## src/rtl/trap_event_sequencer.sv

```systemverilog
// Trapezoid event sequencer: threshold trigger, flat-top averaging, holdoff.
// Optional pile-up rejection enabled by defining TRAP_SEQ_PILEUP_REJECT_EN.
module trap_event_sequencer #(
    parameter int DATA_W      = 16,
    parameter int TS_W        = 32,
    parameter int RISE_CYC    = 8,
    parameter int FLAT_CYC    = 4,
    parameter int HOLDOFF_CYC = 32,
    parameter int PILEUP_TOL  = 200
) (
    input  logic                     clk,
    input  logic                     reset,
    input  logic                     en,
    input  logic signed [DATA_W-1:0] threshold,
    input  logic signed [DATA_W-1:0] filt_data,
    output logic                     ev_valid,
    input  logic                     ev_ready,
    output logic signed [DATA_W-1:0] ev_amp,
    output logic [TS_W-1:0]          ev_ts,
    output logic                     busy,
    output logic [15:0]              drop_cnt,
    output logic [15:0]              pileup_cnt
);

    localparam int ACC_W     = DATA_W + 4;
    localparam int LOG2_FLAT = $clog2(FLAT_CYC);
    localparam int CNT_W     = 10;

    localparam logic signed [DATA_W-1:0] MAX_POS =
        {1'b0, {(DATA_W-1){1'b1}}};

    if (RISE_CYC < 1 || RISE_CYC > 255 ||
        FLAT_CYC < 1 || FLAT_CYC > 16 ||
        (FLAT_CYC & (FLAT_CYC - 1)) != 0 ||
        HOLDOFF_CYC < 1 || HOLDOFF_CYC > 1023 ||
        PILEUP_TOL < 0) begin : g_bad_param
        $error("trap_event_sequencer: illegal parameter");
    end

    typedef enum logic [2:0] {
        S_IDLE,
        S_ARMED,
        S_RISE,
        S_SAMPLE,
        S_HOLD
    } state_t;

    state_t                    state, state_n;
    logic [CNT_W-1:0]          cnt, cnt_n;
    logic signed [ACC_W-1:0]   acc, acc_n, sum;
    logic [TS_W-1:0]           ts_cnt, ts_latch;
    logic signed [DATA_W-1:0]  prev_sample;
    logic                      crossing, slot_free, reject;
    logic                      latch, emit, drop, rej_ev;

    assign crossing  = (filt_data > threshold) &&
                       (prev_sample <= threshold);
    assign sum       = acc + ACC_W'(filt_data);
    assign slot_free = !ev_valid || ev_ready;
    assign busy      = (state == S_RISE) || (state == S_SAMPLE) ||
                       (state == S_HOLD);

`ifdef TRAP_SEQ_PILEUP_REJECT_EN
    localparam logic signed [DATA_W-1:0] MIN_NEG =
        {1'b1, {(DATA_W-1){1'b0}}};

    logic signed [DATA_W-1:0] mn, mx, mn_n, mx_n;
    logic signed [DATA_W:0]   spread;

    assign mn_n   = (filt_data < mn) ? filt_data : mn;
    assign mx_n   = (filt_data > mx) ? filt_data : mx;
    assign spread = (DATA_W+1)'(mx_n) - (DATA_W+1)'(mn_n);
    assign reject = spread > (DATA_W+1)'(PILEUP_TOL);

    // Extremes restart every time the flat-top window opens.
    always_ff @(posedge clk) begin
        if (!reset) begin
            mn         <= MAX_POS;
            mx         <= MIN_NEG;
            pileup_cnt <= '0;
        end else begin
            if (state != S_SAMPLE) begin
                mn <= MAX_POS;
                mx <= MIN_NEG;
            end else begin
                mn <= mn_n;
                mx <= mx_n;
            end
            if (rej_ev && pileup_cnt != 16'hffff)
                pileup_cnt <= pileup_cnt + 16'd1;
        end
    end
`else
    assign reject     = 1'b0;
    assign pileup_cnt = '0;
`endif

    always_comb begin
        state_n = state;
        cnt_n   = cnt;
        acc_n   = acc;
        latch   = 1'b0;
        emit    = 1'b0;
        drop    = 1'b0;
        rej_ev  = 1'b0;
        if (!en) begin
            state_n = S_IDLE;
        end else begin
            unique case (state)
                S_IDLE: state_n = S_ARMED;
                S_ARMED: begin
                    if (crossing) begin
                        state_n = S_RISE;
                        latch   = 1'b1;
                        cnt_n   = CNT_W'(RISE_CYC - 1);
                    end
                end
                S_RISE: begin
                    if (cnt == '0) begin
                        state_n = S_SAMPLE;
                        acc_n   = '0;
                        cnt_n   = CNT_W'(FLAT_CYC - 1);
                    end else begin
                        cnt_n = cnt - CNT_W'(1);
                    end
                end
                S_SAMPLE: begin
                    acc_n = sum;
                    if (cnt == '0) begin
                        state_n = S_HOLD;
                        cnt_n   = CNT_W'(HOLDOFF_CYC - 1);
                        if (reject)
                            rej_ev = 1'b1;
                        else if (slot_free)
                            emit = 1'b1;
                        else
                            drop = 1'b1;
                    end else begin
                        cnt_n = cnt - CNT_W'(1);
                    end
                end
                S_HOLD: begin
                    if (cnt == '0)
                        state_n = S_ARMED;
                    else
                        cnt_n = cnt - CNT_W'(1);
                end
                default: state_n = S_IDLE;
            endcase
        end
    end

    always_ff @(posedge clk) begin
        if (!reset) begin
            state       <= S_IDLE;
            cnt         <= '0;
            acc         <= '0;
            ts_cnt      <= '0;
            ts_latch    <= '0;
            prev_sample <= MAX_POS;
            ev_valid    <= 1'b0;
            ev_amp      <= '0;
            ev_ts       <= '0;
            drop_cnt    <= '0;
        end else begin
            state       <= state_n;
            cnt         <= cnt_n;
            acc         <= acc_n;
            ts_cnt      <= ts_cnt + TS_W'(1);
            prev_sample <= filt_data;
            if (latch)
                ts_latch <= ts_cnt;
            // A freshly loaded record takes priority over the handshake clear.
            if (emit) begin
                ev_valid <= 1'b1;
                ev_amp   <= DATA_W'(sum >>> LOG2_FLAT);
                ev_ts    <= ts_latch;
            end else if (ev_valid && ev_ready) begin
                ev_valid <= 1'b0;
            end
            if (drop && drop_cnt != 16'hffff)
                drop_cnt <= drop_cnt + 16'd1;
        end
    end

endmodule

```

## config.mk

```make
export PLATFORM = asap7
export DESIGN_NAME = trap_event_sequencer
export DESIGN_NICKNAME = d
export VERILOG_FILES = /design/src/rtl/trap_event_sequencer.sv
export SDC_FILE = /design/constraint.sdc
export NUM_CORES = 1
export LEC_CHECK = 0
export BUFFER_PORTS_ARGS = -buffer_cell BUFx2_ASAP7_75t_R
export CAP_MARGIN = 20
export CORE_MARGIN = 0.75
export CORE_UTILIZATION = 25
export CORNER = BC
export DETAILED_ROUTE_END_ITERATION = 7
export GPL_ROUTABILITY_DRIVEN = 0
export PLACE_DENSITY_LB_ADDON = 0.3
export SLEW_MARGIN = 10
export SYNTH_ARGS = -nofsm -noshare
export SYNTH_HDL_FRONTEND = slang
export SYNTH_SLANG_ARGS = --single-unit
export TNS_END_PERCENT = 20
```

## constraint.sdc

```tcl
# times in ps, capacitances in fF
create_clock -name clk -period 370 [get_ports clk]
set_input_delay 55.5 -clock clk [delete_from_list [all_inputs] [get_ports clk]]
set_output_delay 55.5 -clock clk [all_outputs]
set_load 3 [all_outputs]
```

# [Word level (Yosys, flattened, before mapping)]
# Index checks and enable logic that the tools add are counted.
[totals] reg_bits=178 out_inout_bits=82 word_cells=67
[op_classes] add_sub_neg=4 magnitude_cmp=2 n_eq_ne=10 mux=25 reduce_logical=16
[op_table] op="2-to-1 mux 10 bit" n=4
[op_table] op="case mux 10 bit (4 select lines)" n=1
[op_table] op="case mux 20 bit (2 select lines)" n=1
[op_table] op="adder 32 x 1 -> 32 bit (second input constant)" n=1
[op_table] op="adder 20 x 16 -> 20 bit" n=1
[op_table] op="2-to-1 mux 20 bit" n=1
[op_table] op="adder 16 x 1 -> 16 bit (second input constant)" n=1
[op_table] op="greater-than comparator 16 bit" n=1
[op_table] op="less-or-equal comparator 16 bit" n=1
[op_table] op="inequality test 16 bit (second input constant)" n=1
[op_table] op="case mux 3 bit (5 select lines)" n=1
[op_table] op="2-to-1 mux 1 bit" n=13
[op_table] op="2-to-1 mux 3 bit" n=4
[op_table] op="logical NOT 10 bit" n=1
[op_table] op="subtractor 10 x 1 -> 10 bit (second input constant)" n=1
[op_table] op="AND reduction 4 bit" n=2
[op_table] op="equality test 3 x 2 -> 1 bit (second input constant)" n=2
[op_table] op="inequality test 2 x 1 -> 1 bit (second input constant)" n=3
[op_table] op="inequality test 2 bit (second input constant)" n=2
[op_table] op="nonzero test 2 bit" n=2
[op_table] op="nonzero test 4 bit" n=1
[op_table] op="equality test 3 x 1 -> 1 bit (second input constant)" n=1
[op_table] op="equality test 3 bit (second input constant)" n=1
[op_table] op="logical AND 1 bit" n=3
[op_table] op="other kinds (5)" n=7

# [Depth between registers and ports, before layout]
# Gate-level depths: netlist of run 1.
[depth] ltp_word=7 mapped_depth=12 ltp_nobuf=11

# [Worst setup path before layout of run 1]
# Ideal clock, no wire load.
[synth_timing] kind="register to register" from="register ts_cnt[3]" to="register ts_cnt[31]" arrival_time_ps=315.9 required_time_ps=355.1 path_slack_ps=39.2 path_stages_with_launch=11 period_less_slack_ps=330.8 cell_sequence="DFFHQNx1 > OR5x2 > OR5x1 > BUFx3 > OR3x2 > OR4x2 > OR3x2 > OR4x2 > NOR2x2 > XNOR2x1 > AND2x4"
[synth_via] elab_chain_len=1
[synth_lines] element="start, declared" line="51" text="logic [TS_W-1:0] ts_cnt, ts_latch;"
[synth_lines] element="start signal, assigned" line="169" text="ts_cnt <= ts_cnt + TS_W'(1);"
[synth_lines] element="adder 32 x 1 -> 32 bit" line="169"
# Every way passes these cells.
# A chain may end at the register's enable or synchronous reset.

# [Worst setup path after layout of run 1]
# Same ends and word-level chain as after synthesis.

==> results of run 1 <==
## cell type report
cell class / count / area (µm²)
flip-flops and latches: 176 / 51.3
fillers: 2333 / 378
repair buffers: 113 / 8.95
inverters: 157 / 6.87
well taps: 170 / 4.96
clock inverters: 9 / 1.63
multi-input cells: 648 / 69.4
clock buffers: 23 / 6.56
tie cells: 16 / 0.700
## metal layers
metal  up-vias  part of all wire (%)
M1        3615                     -
M2        4849                    44
M3         326                    46
M4         108                   6.3
M5           0                   3.6
M6           0                     0
M7           -                     0
## state kept, by name (all words and copies together), names as in the netlist, 3 cells and up
register / flops
ev_ts: 32
ev_amp: 16
state: 3
acc: 18
prev_sample: 16
cnt: 10
drop_cnt: 16
ts_latch: 32
ts_cnt: 32
## critical path, stage by stage, from the launching register on
cell                  delay, ps
DFFHQNx1_ASAP7_75t_R         45
OR5x2_ASAP7_75t_R            48
OR5x1_ASAP7_75t_R            38
OR3x2_ASAP7_75t_R            32
OR4x2_ASAP7_75t_R            39
OR3x2_ASAP7_75t_R            32
OR4x2_ASAP7_75t_R            39
NOR2x2_ASAP7_75t_R           11
XNOR2x1_ASAP7_75t_R          17
AND2x4_ASAP7_75t_R           15
## cells in the mapped netlist (all sizes together) (6+ instances only)
library cell	n
NOR2	25
AO21	27
DFFHQN	176
AO221	6
AO22	9
INV	157
AND2	54
XNOR2	58
OA22	6
OA21	18
BUF	65
OR2	32
NAND2	124
OR3	34
AO32	11
AND3	59
AND4	9
MAJ	21
OA211	93
OR4	12
OAI21	23
OR5	7
## per-stage QoR
| stage | power [W] | area, µm² | worst slack (ps) |
|---|---|---|---|
| finish | 0.00174 | 150 | 42.1 |
| detailed placement | 0.000896 | 142 | 31.0 |
| CTS | 0.00176 | 150 | 43.0 |
| floorplan | 0.000874 | 133 | 39.1 |
| global placement | 0.000896 | 142 | 31.3 |
| global route | 0.00179 | 150 | 34.5 |
## report_power, final
group / total [W] / switching (W) / internal [W]
Clock: 0.000867 / 0.000340 / 0.000526
Combinational: 0.000138 / 0.0000717 / 0.0000658
Sequential: 0.000737 / 0.00000777 / 0.000729
## how the worst max path moves through the flow
| stage | slack, ps | cells past startpoint | end |
|---|---|---|---|
| final | 42 | 9 | ts_cnt[31] |
| after floorplan | 39 | 10 | ts_cnt[31] |
| after CTS | 43 | 9 | ts_cnt[31] |
| after global routing | 35 | 9 | ts_cnt[31] |
| after detailed placement | 31 | 10 | ts_latch[31] |
| after global placement | 31 | 10 | ts_latch[30] |
## kinds of logic after synthesis
family,synth area share (%)
AOI/OAI and AO/OA,18.1
xor gates and xnor gates,7.64
adders and majority gates,2.24
buffers and inverters,8.78
DFF,38.8
other,0.0330
and+or+nand+nor,24.5
==> impl_metrics.prom, run 1 <==
# TYPE chip_impl_metric gauge
chip_impl_metric{name="drt-total-wl",unit="µm"} 2660
chip_impl_info{name="cts_tree",value="built"} 1
chip_impl_metric{name="total_count_of_max_transition_violations_in_the_final_report",unit=""} 0
chip_impl_metric{name="drc",unit=""} 0
chip_impl_metric{name="proportion_of_layout_cells_with_a_drive_suffix_above_1",unit="%"} 39.0
chip_impl_info{name="critical_path.reg2reg.startpoint",value="ts_cnt[3]"} 1
chip_impl_metric{name="final.hold.worst_slack",unit="ps"} 15.8
chip_impl_info{name="final_common_cell",value="DFFHQNx1_ASAP7_75t_R"} 1
chip_impl_info{name="mostFrequentLayoutCells",value="DFFHQNx1_ASAP7_75t_R (176), INVx1_ASAP7_75t_R (157), NAND2x1_ASAP7_75t_R (124), BUFx2_ASAP7_75t_R (100), OA211x2_ASAP7_75t_R (93)"} 1
chip_impl_metric{name="post_cts.resized_instances",unit=""} 0
chip_impl_metric{name="coreArea",unit="µm²"} 528
chip_impl_info{name="cp-startpoint",value="ts_cnt[3]"} 1
chip_impl_metric{name="reg2regPathDepth",unit=""} 9
chip_impl_info{name="cts_root_buffer_type",value="BUFx8_ASAP7_75t_R"} 1
chip_impl_metric{name="syn-instance-count",unit=""} 1047
chip_impl_metric{name="grt_use_m2",unit="%"} 12.5
chip_impl_metric{name="synthArstFlopShare",unit="%"} 0
chip_impl_metric{name="maximum_net_fanout_on_the_critical_path",unit=""} 5
chip_impl_metric{name="post-route-util",unit="%"} 28.5
chip_impl_metric{name="reg2reg_setup_slack",unit="ps"} 42
chip_impl_metric{name="synthesis.area_per_instance",unit="µm²"} 0.126
chip_impl_metric{name="core.rowCount",unit=""} 85
chip_impl_metric{name="clock_tree.htree_level_count",unit=""} 4
chip_impl_metric{name="io_buffers",unit=""} 101
chip_impl_metric{name="layout_min_cycle_time",unit="ps"} 328
chip_impl_metric{name="synth_sequential_area_ratio",unit="%"} 38.8
chip_impl_metric{name="grt_util_m3",unit="%"} 10.1
chip_impl_metric{name="cp.required",unit="ps"} 423
chip_impl_metric{name="hold_viol_final",unit=""} 0
chip_impl_metric{name="dp_hpwl",unit="µm"} 1950
chip_impl_metric{name="fp.dieArea",unit="µm²"} 601
chip_impl_metric{name="postCtsSetupRepairBufs",unit=""} 0
chip_impl_metric{name="via_count",unit=""} 8898
chip_impl_metric{name="holdBufCountCts",unit=""} 0
chip_impl_metric{name="setup_viol_count_final",unit=""} 0
chip_impl_metric{name="globalRouteOverflowTotal",unit=""} 0
chip_impl_metric{name="timing.max_cap.violations",unit=""} 0
chip_impl_metric{name="effective_utilization_at_floorplan",unit="%"} 25.1
chip_impl_info{name="post_synth_main_area_contributors",value="DFFHQNx1_ASAP7_75t_R (39%), NAND2x1_ASAP7_75t_R (8.2%), OA211x2_ASAP7_75t_R (8.2%), XNOR2x2_ASAP7_75t_R (6.9%), INVx1_ASAP7_75t_R (5.2%)"} 1
chip_impl_metric{name="clock_input_transition_at_the_sequential_cells_of_the_worst_setup_and_hold_paths",unit="ps"} 12
chip_impl_info{name="outcome",value="finished, final reports clean"} 1
chip_impl_info{name="cp-end-kind",value="register"} 1
chip_impl_metric{name="synth_warnings",unit=""} 1
chip_impl_metric{name="fmax",unit="GHz"} 3.05
chip_impl_info{name="hold_start",value="en"} 1
chip_impl_metric{name="signed_area_change_from_the_synthesized_netlist_to_the_final_layout",unit="%"} 13.6
chip_impl_metric{name="layoutNonFillerInstCount",unit=""} 1312
chip_impl_metric{name="die_w",unit="µm"} 24.5
chip_impl_metric{name="wl_m2",unit="µm"} 1160
chip_impl_metric{name="cts-buffers-inserted",unit=""} 17
chip_impl_metric{name="fp.dieH",unit="µm"} 24.5
chip_impl_metric{name="max_slew.worst_pin.slew",unit="ps"} 123
chip_impl_metric{name="grt_first_pass_wirelength",unit="µm"} 4200
chip_impl_metric{name="synthesis.area",unit="µm²"} 132
chip_impl_info{name="rsz0062_at_grt",value="false"} 1
chip_impl_info{name="timing.critical_path.from_type",value="register"} 1
chip_impl_metric{name="m4RoutedLength",unit="µm"} 167
chip_impl_metric{name="routed-wl-m3",unit="µm"} 1230
chip_impl_metric{name="finClkSkew",unit="ps"} 5.33
chip_impl_info{name="critPathKind",value="reg -> reg"} 1
chip_impl_metric{name="grt_usage",unit="%"} 5.48
chip_impl_info{name="post-synth-top-area-cell",value="DFFHQNx1_ASAP7_75t_R"} 1
chip_impl_metric{name="leakage",unit="nW"} 105
chip_impl_metric{name="min_period_over_period",unit="%"} 88.6
chip_impl_metric{name="detail_routed_net_length_per_standard_cell",unit="µm"} 2.03
chip_impl_metric{name="top_level_port_count",unit=""} 118
chip_impl_info{name="class_of_the_most_critical_hold_timing_path",value="in -> reg"} 1
chip_impl_metric{name="worstSkewPairLatency",unit="ps"} 63
chip_impl_metric{name="m4_usage",unit="%"} 2.25
chip_impl_metric{name="grt_start_max_net_pins",unit=""} 50
chip_impl_metric{name="worst-endpoint-arrival",unit="ps"} 380
chip_impl_info{name="grt-busiest-layer",value="M2"} 1
chip_impl_metric{name="clock_path_buffers",unit=""} 2
chip_impl_metric{name="synth_top_area_share",unit="%"} 38.8
chip_impl_metric{name="diodes",unit=""} 0
chip_impl_metric{name="power-per-cell-area",unit="nW/µm²"} 11600
chip_impl_metric{name="maximum_vdd_drop",unit="mV"} 3.94
chip_impl_metric{name="grt_pass1_vias",unit=""} 8368
chip_impl_metric{name="flip_flop_and_latch_count_after_synthesis",unit=""} 176
chip_impl_metric{name="place_inst",unit=""} 1280
chip_impl_info{name="hold_path_end",value="state[2]"} 1
chip_impl_metric{name="drt-vias-per-instance",unit=""} 6.78
chip_impl_metric{name="drt_iter0_drc",unit=""} 188
chip_impl_info{name="r2r_end",value="ts_cnt[31]"} 1
chip_impl_info{name="yosys_most_used_dff",value="DFFHQNx1_ASAP7_75t_R"} 1
chip_impl_metric{name="drt_first_pass_iters",unit=""} 4
chip_impl_metric{name="clock_sinks",unit=""} 176
chip_impl_metric{name="slew_headroom",unit="%"} 61.7
chip_impl_metric{name="antenna_left",unit=""} 0
chip_impl_metric{name="post_synth_num_cell_types",unit=""} 44
chip_impl_metric{name="totalNegativeSetupSlack",unit="ps"} 0
chip_impl_metric{name="min_path_cells",unit=""} 2
chip_impl_metric{name="num-nets-final",unit=""} 1166
Note: power is estimated with default switching activity, not from simulation.
==> inputs of run 2 (changes only) <==
RECOVER_POWER = 50   (was not set)
clock period = 330 ps   (was 370 ps; I/O delays follow)
==> impl_metrics.prom, run 2 (synthesis results as in run 1) <==
# TYPE chip_impl_metric gauge
chip_impl_info{name="outcome",value="finished, final reports clean"} 1
chip_impl_metric{name="setup_viol_count_final",unit=""} 0
chip_impl_metric{name="signed_area_change_from_the_synthesized_netlist_to_the_final_layout",unit="%"} 15.1
chip_impl_metric{name="max_slew.worst_pin.slew",unit="ps"} 310
chip_impl_info{name="hold_path_end",value="prev_sample[4]"} 1
chip_impl_metric{name="register_area",unit="µm²"} 51.3
chip_impl_metric{name="cts-buffers-inserted",unit=""} 17
chip_impl_metric{name="multi_input_comb_area",unit="µm²"} 69.4
chip_impl_metric{name="reg2regPathDepth",unit=""} 9
chip_impl_info{name="critical_path.reg2reg.startpoint",value="ts_cnt[4]"} 1
chip_impl_info{name="rsz0062_at_grt",value="false"} 1
chip_impl_metric{name="post_cts.resized_instances",unit=""} 0
chip_impl_metric{name="placedInstanceArea",unit="µm²"} 144
chip_impl_metric{name="seqPwrFrac",unit="%"} 41.2
chip_impl_info{name="timing.critical_path.from_type",value="register"} 1
chip_impl_metric{name="antenna_left",unit=""} 0
chip_impl_info{name="cp-end-kind",value="register"} 1
chip_impl_info{name="worst_path_most_repeated_cell",value="OR4x2_ASAP7_75t_R"} 1
chip_impl_info{name="hold_start",value="filt_data[4]"} 1
chip_impl_metric{name="reg2reg_setup_slack",unit="ps"} 14
chip_impl_metric{name="cp.required",unit="ps"} 380
chip_impl_metric{name="io_buffers",unit=""} 101
chip_impl_info{name="final_common_cell",value="DFFHQNx1_ASAP7_75t_R"} 1
chip_impl_info{name="class_of_the_most_critical_hold_timing_path",value="in -> reg"} 1
chip_impl_metric{name="post-route-util",unit="%"} 28.9
chip_impl_info{name="slowest_stage",value="DFFHQNx1_ASAP7_75t_R"} 1
chip_impl_info{name="cts_tree",value="built"} 1
chip_impl_metric{name="p_int",unit="W"} 0.00155
chip_impl_info{name="cts_root_buffer_type",value="BUFx8_ASAP7_75t_R"} 1
chip_impl_metric{name="num-nets-final",unit=""} 1190
chip_impl_metric{name="min_period_over_period",unit="%"} 95.7
chip_impl_metric{name="drt-total-wl",unit="µm"} 2700
chip_impl_metric{name="clock_tree.htree_level_count",unit=""} 4
chip_impl_metric{name="grt_usage",unit="%"} 5.58
chip_impl_metric{name="routed-wl-m3",unit="µm"} 1270
chip_impl_metric{name="drt_first_pass_iters",unit=""} 5
chip_impl_metric{name="share_comb_of_total_power",unit="%"} 8.0
chip_impl_metric{name="worstSkewPairLatency",unit="ps"} 63
chip_impl_metric{name="core.rowCount",unit=""} 85
chip_impl_metric{name="switching_power",unit="W"} 0.000456
chip_impl_metric{name="total_count_of_max_transition_violations_in_the_final_report",unit=""} 0
chip_impl_metric{name="min_path_cells",unit=""} 3
chip_impl_info{name="r2r_end",value="ts_cnt[31]"} 1
chip_impl_metric{name="dp_hpwl",unit="µm"} 2000
chip_impl_metric{name="fmax",unit="GHz"} 3.17
chip_impl_metric{name="switching_share",unit="%"} 22.8
chip_impl_metric{name="fp.dieH",unit="µm"} 24.5
chip_impl_metric{name="drt_iter0_drc",unit=""} 193
chip_impl_metric{name="clock_sinks",unit=""} 176
chip_impl_metric{name="wl_m2",unit="µm"} 1190
chip_impl_metric{name="critical_path_buffers_and_inverters",unit=""} 0
chip_impl_metric{name="via_count",unit=""} 8885
chip_impl_metric{name="hold_viol_final",unit=""} 0
chip_impl_metric{name="worst-endpoint-arrival",unit="ps"} 366
chip_impl_metric{name="grt_start_max_net_pins",unit=""} 119
chip_impl_metric{name="proportion_of_layout_cells_with_a_drive_suffix_above_1",unit="%"} 40.1
chip_impl_metric{name="power-per-cell-area",unit="nW/µm²"} 13200
chip_impl_info{name="mostFrequentLayoutCells",value="DFFHQNx1_ASAP7_75t_R (176), INVx1_ASAP7_75t_R (157), NAND2x1_ASAP7_75t_R (124), BUFx2_ASAP7_75t_R (109), OA211x2_ASAP7_75t_R (93)"} 1
chip_impl_metric{name="layout_min_cycle_time",unit="ps"} 316
chip_impl_metric{name="drc",unit=""} 0
chip_impl_metric{name="effective_utilization_at_floorplan",unit="%"} 25.1
chip_impl_metric{name="postCtsSetupRepairBufs",unit=""} 0
chip_impl_metric{name="maximum_net_fanout_on_the_critical_path",unit=""} 5
chip_impl_info{name="largestRegisters",value="ev_ts x32, ts_cnt x32, ts_latch x32"} 1
chip_impl_metric{name="drt-vias-per-instance",unit=""} 6.65
chip_impl_metric{name="grt_first_pass_wirelength",unit="µm"} 4220
chip_impl_metric{name="clock_input_transition_at_the_sequential_cells_of_the_worst_setup_and_hold_paths",unit="ps"} 11
chip_impl_metric{name="finalInstanceArea",unit="µm²"} 152
chip_impl_metric{name="globalRouteOverflowTotal",unit=""} 0
chip_impl_metric{name="clock_path_buffers",unit=""} 2
chip_impl_metric{name="m4RoutedLength",unit="µm"} 133
chip_impl_info{name="cp_cell_sequence",value="OR5x2 -> OR5x1 -> OR3x2 -> OR4x2 -> OR3x1 -> OR4x2 -> NOR2x2 -> XNOR2x1 -> AND2x4"} 1
chip_impl_metric{name="top_level_port_count",unit=""} 118
chip_impl_info{name="critPathKind",value="reg -> reg"} 1
chip_impl_metric{name="critical-path-max-stage-delay",unit="ps"} 42
chip_impl_metric{name="maximum_vdd_drop",unit="mV"} 4.63
chip_impl_metric{name="die_w",unit="µm"} 24.5
chip_impl_metric{name="slew_headroom",unit="%"} 3.04
chip_impl_metric{name="coreArea",unit="µm²"} 528
chip_impl_metric{name="crit_cells",unit=""} 9
chip_impl_metric{name="num-fill-cells",unit=""} 2376
chip_impl_metric{name="leakage",unit="nW"} 108
chip_impl_metric{name="detail_routed_net_length_per_standard_cell",unit="µm"} 2.02
chip_impl_info{name="worst_path_dominant_cell_family",value="simple AND/OR/NAND/NOR gates"} 1
chip_impl_metric{name="grt_pass1_vias",unit=""} 8422
chip_impl_metric{name="relative_contribution_of_the_clock_network_to_total_power",unit="%"} 50.8
chip_impl_metric{name="fp.dieArea",unit="µm²"} 601
chip_impl_metric{name="holdBufCountCts",unit=""} 0
chip_impl_metric{name="final.hold.worst_slack",unit="ps"} 8.60
chip_impl_metric{name="diodes",unit=""} 0
chip_impl_metric{name="finClkSkew",unit="ps"} 6.53
chip_impl_metric{name="timing.max_cap.violations",unit=""} 0
==> run 2: cell count changes in the layout (fill, tap and decap cells not counted) <==
cell / previous run / this run
BUFx6f_ASAP7_75t_R: 3 / 5
BUFx4f_ASAP7_75t_R: 3 / 0
INVx8_ASAP7_75t_R: 1 / 0
CKINVDCx6p67_ASAP7_75t_R: 2 / 1
OR3x2_ASAP7_75t_R: 3 / 2
BUFx12_ASAP7_75t_R: 2 / 4
BUFx2_ASAP7_75t_R: 100 / 109
OR3x1_ASAP7_75t_R: 27 / 28
INVx6_ASAP7_75t_R: 1 / 2
INVx5_ASAP7_75t_R: 2 / 0
BUFx3_ASAP7_75t_R: 9 / 26
==> run 2: worst register-to-register path, stage delays in order (launching register included) <==
cell and delay [ps]:
DFFHQNx1_ASAP7_75t_R 42, OR5x2_ASAP7_75t_R 42, OR5x1_ASAP7_75t_R 37, OR3x2_ASAP7_75t_R 27, OR4x2_ASAP7_75t_R 38, OR3x1_ASAP7_75t_R 33
OR4x2_ASAP7_75t_R 41, NOR2x2_ASAP7_75t_R 12, XNOR2x1_ASAP7_75t_R 17, AND2x4_ASAP7_75t_R 15
==> run 2: worst max path at each step <==
stage | startpoint | end
floorplan | ts_cnt[3] | ts_cnt[31]
global placement | threshold[14] | ts_latch[21]
detailed placement | threshold[14] | ts_latch[21]
CTS | ts_cnt[4] | ts_cnt[31]
global route | ts_cnt[4] | ts_cnt[31]
finish | ts_cnt[4] | ts_cnt[31]
==> run 2: per-stage QoR <==
step	worst slack, ps	total power [W]	cells	setup TNS, ps
after floorplan	0.157	0.000980	1062	0
after global placement	0.238	0.00101	1304	0
after detailed placement	-0.935	0.00101	1304	-3.57
after CTS	18.6	0.00202	1336	0
after global routing	7.19	0.00206	1336	0
final	14.3	0.00200	1336	0
==> run 2: layout make-up <==
cell class / instances / share of cell area [%]
flip-flops and latches: 176 / 33.7
tie cells: 16 / 0.459
well taps: 170 / 3.25
inverters: 157 / 4.51
clock buffers: 26 / 4.81
multi-input cells: 648 / 45.6
repair buffers: 137 / 7.04
clock inverters: 6 / 0.689
==> run 2: power by group through the flow <==
stage               Combinational (W)  Sequential [W]  Clock, W
floorplan                    0.000131        0.000849         0
global placement             0.000161        0.000850         0
detailed placement           0.000161        0.000850         0
CTS                          0.000162        0.000826   0.00104
global route                 0.000169        0.000826   0.00106
finish                       0.000161        0.000826   0.00102
==> run 2: per-layer routing <==
metal	part of all wire, %	track usage [%]	up-vias
M5	4.0	2.46	0
M1	-	-	3664
M3	47	10.4	257
M7	0	0	-
M4	4.9	1.94	105
M6	0	0	0
M2	44	12.5	4859
==> inputs of run 3 (changes only) <==
REMOVE_ABC_BUFFERS = 1   (was not set)
==> impl_metrics.prom, run 3 (synthesis results as in run 1) <==
# TYPE chip_impl_metric gauge
chip_impl_info{name="outcome",value="finished, final reports clean"} 1
chip_impl_info{name="largestRegisters",value="ev_ts x32, ts_cnt x32, ts_latch x32"} 1
chip_impl_metric{name="coreArea",unit="µm²"} 528
chip_impl_metric{name="worst-endpoint-arrival",unit="ps"} 367
chip_impl_metric{name="grt_util_m3",unit="%"} 10.2
chip_impl_metric{name="finalInstanceArea",unit="µm²"} 152
chip_impl_info{name="worst_path_most_repeated_cell",value="OR5x1_ASAP7_75t_R"} 1
chip_impl_metric{name="core.rowCount",unit=""} 85
chip_impl_metric{name="share_comb_of_total_power",unit="%"} 8.1
chip_impl_metric{name="min_path_cells",unit=""} 3
chip_impl_metric{name="timing.max_cap.violations",unit=""} 0
chip_impl_metric{name="maximum_vdd_drop",unit="mV"} 3.80
chip_impl_metric{name="clock_path_buffers",unit=""} 2
chip_impl_metric{name="drc",unit=""} 0
chip_impl_metric{name="dp_hpwl",unit="µm"} 1960
chip_impl_info{name="cp_cell_sequence",value="XNOR2x2 -> OR5x1 -> OR5x1 -> OA22x2 -> AO221x1 -> OR3x2 -> BUFx6f -> NAND2x1 -> OA211x2"} 1
chip_impl_metric{name="seqPwrFrac",unit="%"} 42.1
chip_impl_info{name="final_common_cell",value="DFFHQNx1_ASAP7_75t_R"} 1
chip_impl_metric{name="globalRouteOverflowTotal",unit=""} 0
chip_impl_metric{name="layout_min_cycle_time",unit="ps"} 315
chip_impl_metric{name="diodes",unit=""} 0
chip_impl_info{name="class_of_the_most_critical_hold_timing_path",value="in -> reg"} 1
chip_impl_metric{name="reg2reg_setup_slack",unit="ps"} 15
chip_impl_info{name="grt-busiest-layer",value="M2"} 1
chip_impl_metric{name="antenna_left",unit=""} 0
chip_impl_metric{name="postCtsSetupRepairBufs",unit=""} 0
chip_impl_info{name="cp-end-kind",value="register"} 1
chip_impl_metric{name="worstSkewPairLatency",unit="ps"} 66
chip_impl_metric{name="drt-vias-per-instance",unit=""} 6.66
chip_impl_metric{name="effective_utilization_at_floorplan",unit="%"} 25.1
chip_impl_metric{name="switching_power",unit="W"} 0.000473
chip_impl_info{name="mostFrequentLayoutCells",value="DFFHQNx1_ASAP7_75t_R (176), INVx1_ASAP7_75t_R (157), NAND2x1_ASAP7_75t_R (124), BUFx2_ASAP7_75t_R (109), OA211x2_ASAP7_75t_R (93)"} 1
chip_impl_metric{name="cp.required",unit="ps"} 382
chip_impl_info{name="cts_root_buffer_type",value="BUFx8_ASAP7_75t_R"} 1
chip_impl_metric{name="switching_share",unit="%"} 24.1
chip_impl_metric{name="via_count",unit=""} 8868
chip_impl_metric{name="detail_routed_net_length_per_standard_cell",unit="µm"} 2.02
chip_impl_info{name="critPathKind",value="reg -> reg"} 1
chip_impl_metric{name="hold_viol_final",unit=""} 0
chip_impl_info{name="timing.critical_path.from_type",value="register"} 1
chip_impl_metric{name="drt_iter0_drc",unit=""} 223
chip_impl_metric{name="timing.final.ws_setup",unit="ps"} 14.6
chip_impl_metric{name="finClkSkew",unit="ps"} 8.83
chip_impl_metric{name="proportion_of_layout_cells_with_a_drive_suffix_above_1",unit="%"} 40.0
chip_impl_metric{name="slew_headroom",unit="%"} 17.5
chip_impl_metric{name="die_w",unit="µm"} 24.5
chip_impl_metric{name="grt_first_pass_wirelength",unit="µm"} 4230
chip_impl_metric{name="leakage",unit="nW"} 107
chip_impl_metric{name="grt_usage",unit="%"} 5.48
chip_impl_metric{name="reg2regPathDepth",unit=""} 9
chip_impl_metric{name="p_int",unit="W"} 0.00149
chip_impl_metric{name="min_period_over_period",unit="%"} 95.6
chip_impl_info{name="cts_tree",value="built"} 1
chip_impl_info{name="rsz0062_at_grt",value="false"} 1
chip_impl_metric{name="fp.dieArea",unit="µm²"} 601
chip_impl_metric{name="post-layout-total-power",unit="W"} 0.00196
chip_impl_metric{name="fp.dieH",unit="µm"} 24.5
chip_impl_metric{name="m4_usage",unit="%"} 1.65
chip_impl_metric{name="signed_area_change_from_the_synthesized_netlist_to_the_final_layout",unit="%"} 14.6
chip_impl_metric{name="power-per-cell-area",unit="nW/µm²"} 12900
chip_impl_metric{name="total_count_of_max_transition_violations_in_the_final_report",unit=""} 0
chip_impl_metric{name="io_buffers",unit=""} 101
chip_impl_metric{name="critical-path-max-stage-delay",unit="ps"} 40
chip_impl_metric{name="drt-total-wl",unit="µm"} 2690
chip_impl_metric{name="clock_input_transition_at_the_sequential_cells_of_the_worst_setup_and_hold_paths",unit="ps"} 11
chip_impl_metric{name="drt_first_pass_iters",unit=""} 4
chip_impl_metric{name="num-nets-final",unit=""} 1185
chip_impl_metric{name="clock_tree.htree_level_count",unit=""} 4
chip_impl_metric{name="grt_start_max_net_pins",unit=""} 100
chip_impl_metric{name="placedInstanceArea",unit="µm²"} 144
chip_impl_metric{name="fmax",unit="GHz"} 3.17
chip_impl_info{name="slowest_stage",value="DFFHQNx1_ASAP7_75t_R"} 1
chip_impl_metric{name="max_slew.worst_pin.slew",unit="ps"} 264
chip_impl_metric{name="clock_sinks",unit=""} 176
chip_impl_metric{name="grt_use_m2",unit="%"} 13.1
chip_impl_metric{name="grt_pass1_vias",unit=""} 8236
chip_impl_metric{name="cts-buffers-inserted",unit=""} 17
chip_impl_metric{name="num-fill-cells",unit=""} 2349
chip_impl_metric{name="relative_contribution_of_the_clock_network_to_total_power",unit="%"} 49.9
chip_impl_metric{name="post_cts.resized_instances",unit=""} 0
chip_impl_metric{name="setup_viol_count_final",unit=""} 0
chip_impl_metric{name="place_ws",unit="ps"} -5.17
chip_impl_metric{name="holdBufCountCts",unit=""} 0
chip_impl_metric{name="top_level_port_count",unit=""} 118
chip_impl_metric{name="maximum_net_fanout_on_the_critical_path",unit=""} 38
[run 3: changes by cell type in the layout (fill, tap and decap cells not counted)]
cell                      before  now
INVx5_ASAP7_75t_R              0    4
INVx8_ASAP7_75t_R              0    1
OR3x2_ASAP7_75t_R              2    3
INVx3_ASAP7_75t_R              2    1
BUFx4f_ASAP7_75t_R             0    1
OR3x1_ASAP7_75t_R             28   27
INVx6_ASAP7_75t_R              2    0
BUFx3_ASAP7_75t_R             26   18
BUFx12_ASAP7_75t_R             4    5
BUFx24_ASAP7_75t_R             2    0
CKINVDCx5p33_ASAP7_75t_R       1    2
[run 3: power groups by stage]
stage | clock [W] | combinational (W) | sequential [W]
after floorplan | 0 | 0.000109 | 0.000850
after global placement | 0 | 0.000159 | 0.000850
after detailed placement | 0 | 0.000159 | 0.000850
after CTS | 0.000996 | 0.000160 | 0.000826
after global routing | 0.00102 | 0.000166 | 0.000825
final | 0.000979 | 0.000158 | 0.000826
[run 3: final cells by class]
class | instances | area [µm²] | share of cell area (%)
clock inverters | 9 | 1.62 | 1.07
inverters | 157 | 6.87 | 4.53
well taps | 170 | 4.96 | 3.27
tie cells | 16 | 0.700 | 0.461
flip-flops and latches | 176 | 51.3 | 33.8
repair buffers | 132 | 10.2 | 6.75
multi-input cells | 648 | 69.4 | 45.8
clock buffers | 23 | 6.59 | 4.34
[run 3: worst paths after layout]
| check | start | end |
|---|---|---|
| worst max-delay path | prev_sample[14] | ts_latch[12] |
| worst min-delay path | filt_data[5] | prev_sample[5] |
| worst max register to register | prev_sample[14] | ts_latch[12] |
| worst min register to register | drop_cnt[15] | drop_cnt[14] |
[run 3: metal layers]
metal / vias to the layer above / routed length, µm
M1: 3654 / -
M2: 4836 / 1220
M3: 303 / 1250
M4: 73 / 128
M5: 2 / 87
M6: 0 / 0
M7: - / 0
[run 3: worst max-delay path: cells and delay by family (launching register included)]
family                 cells  cell delay [ps]
AND/OR/NAND/NOR            4              122
XOR/XNOR                   1               28
flip-flops                 1               40
buffers and inverters      1               25
AO/OA/AOI/OAI              3               75
[run 3: metrics by stage]
stage,utilization (%),hold WS [ps],instances,setup TNS [ps]
after floorplan,-,36.7,997,-2587
after global placement,27.2,38.6,1299,-20.4
after detailed placement,27.2,38.7,1299,-26.7
after CTS,28.8,3.13,1331,0
after global routing,28.7,7.34,1331,0
final,28.7,8.61,1331,0
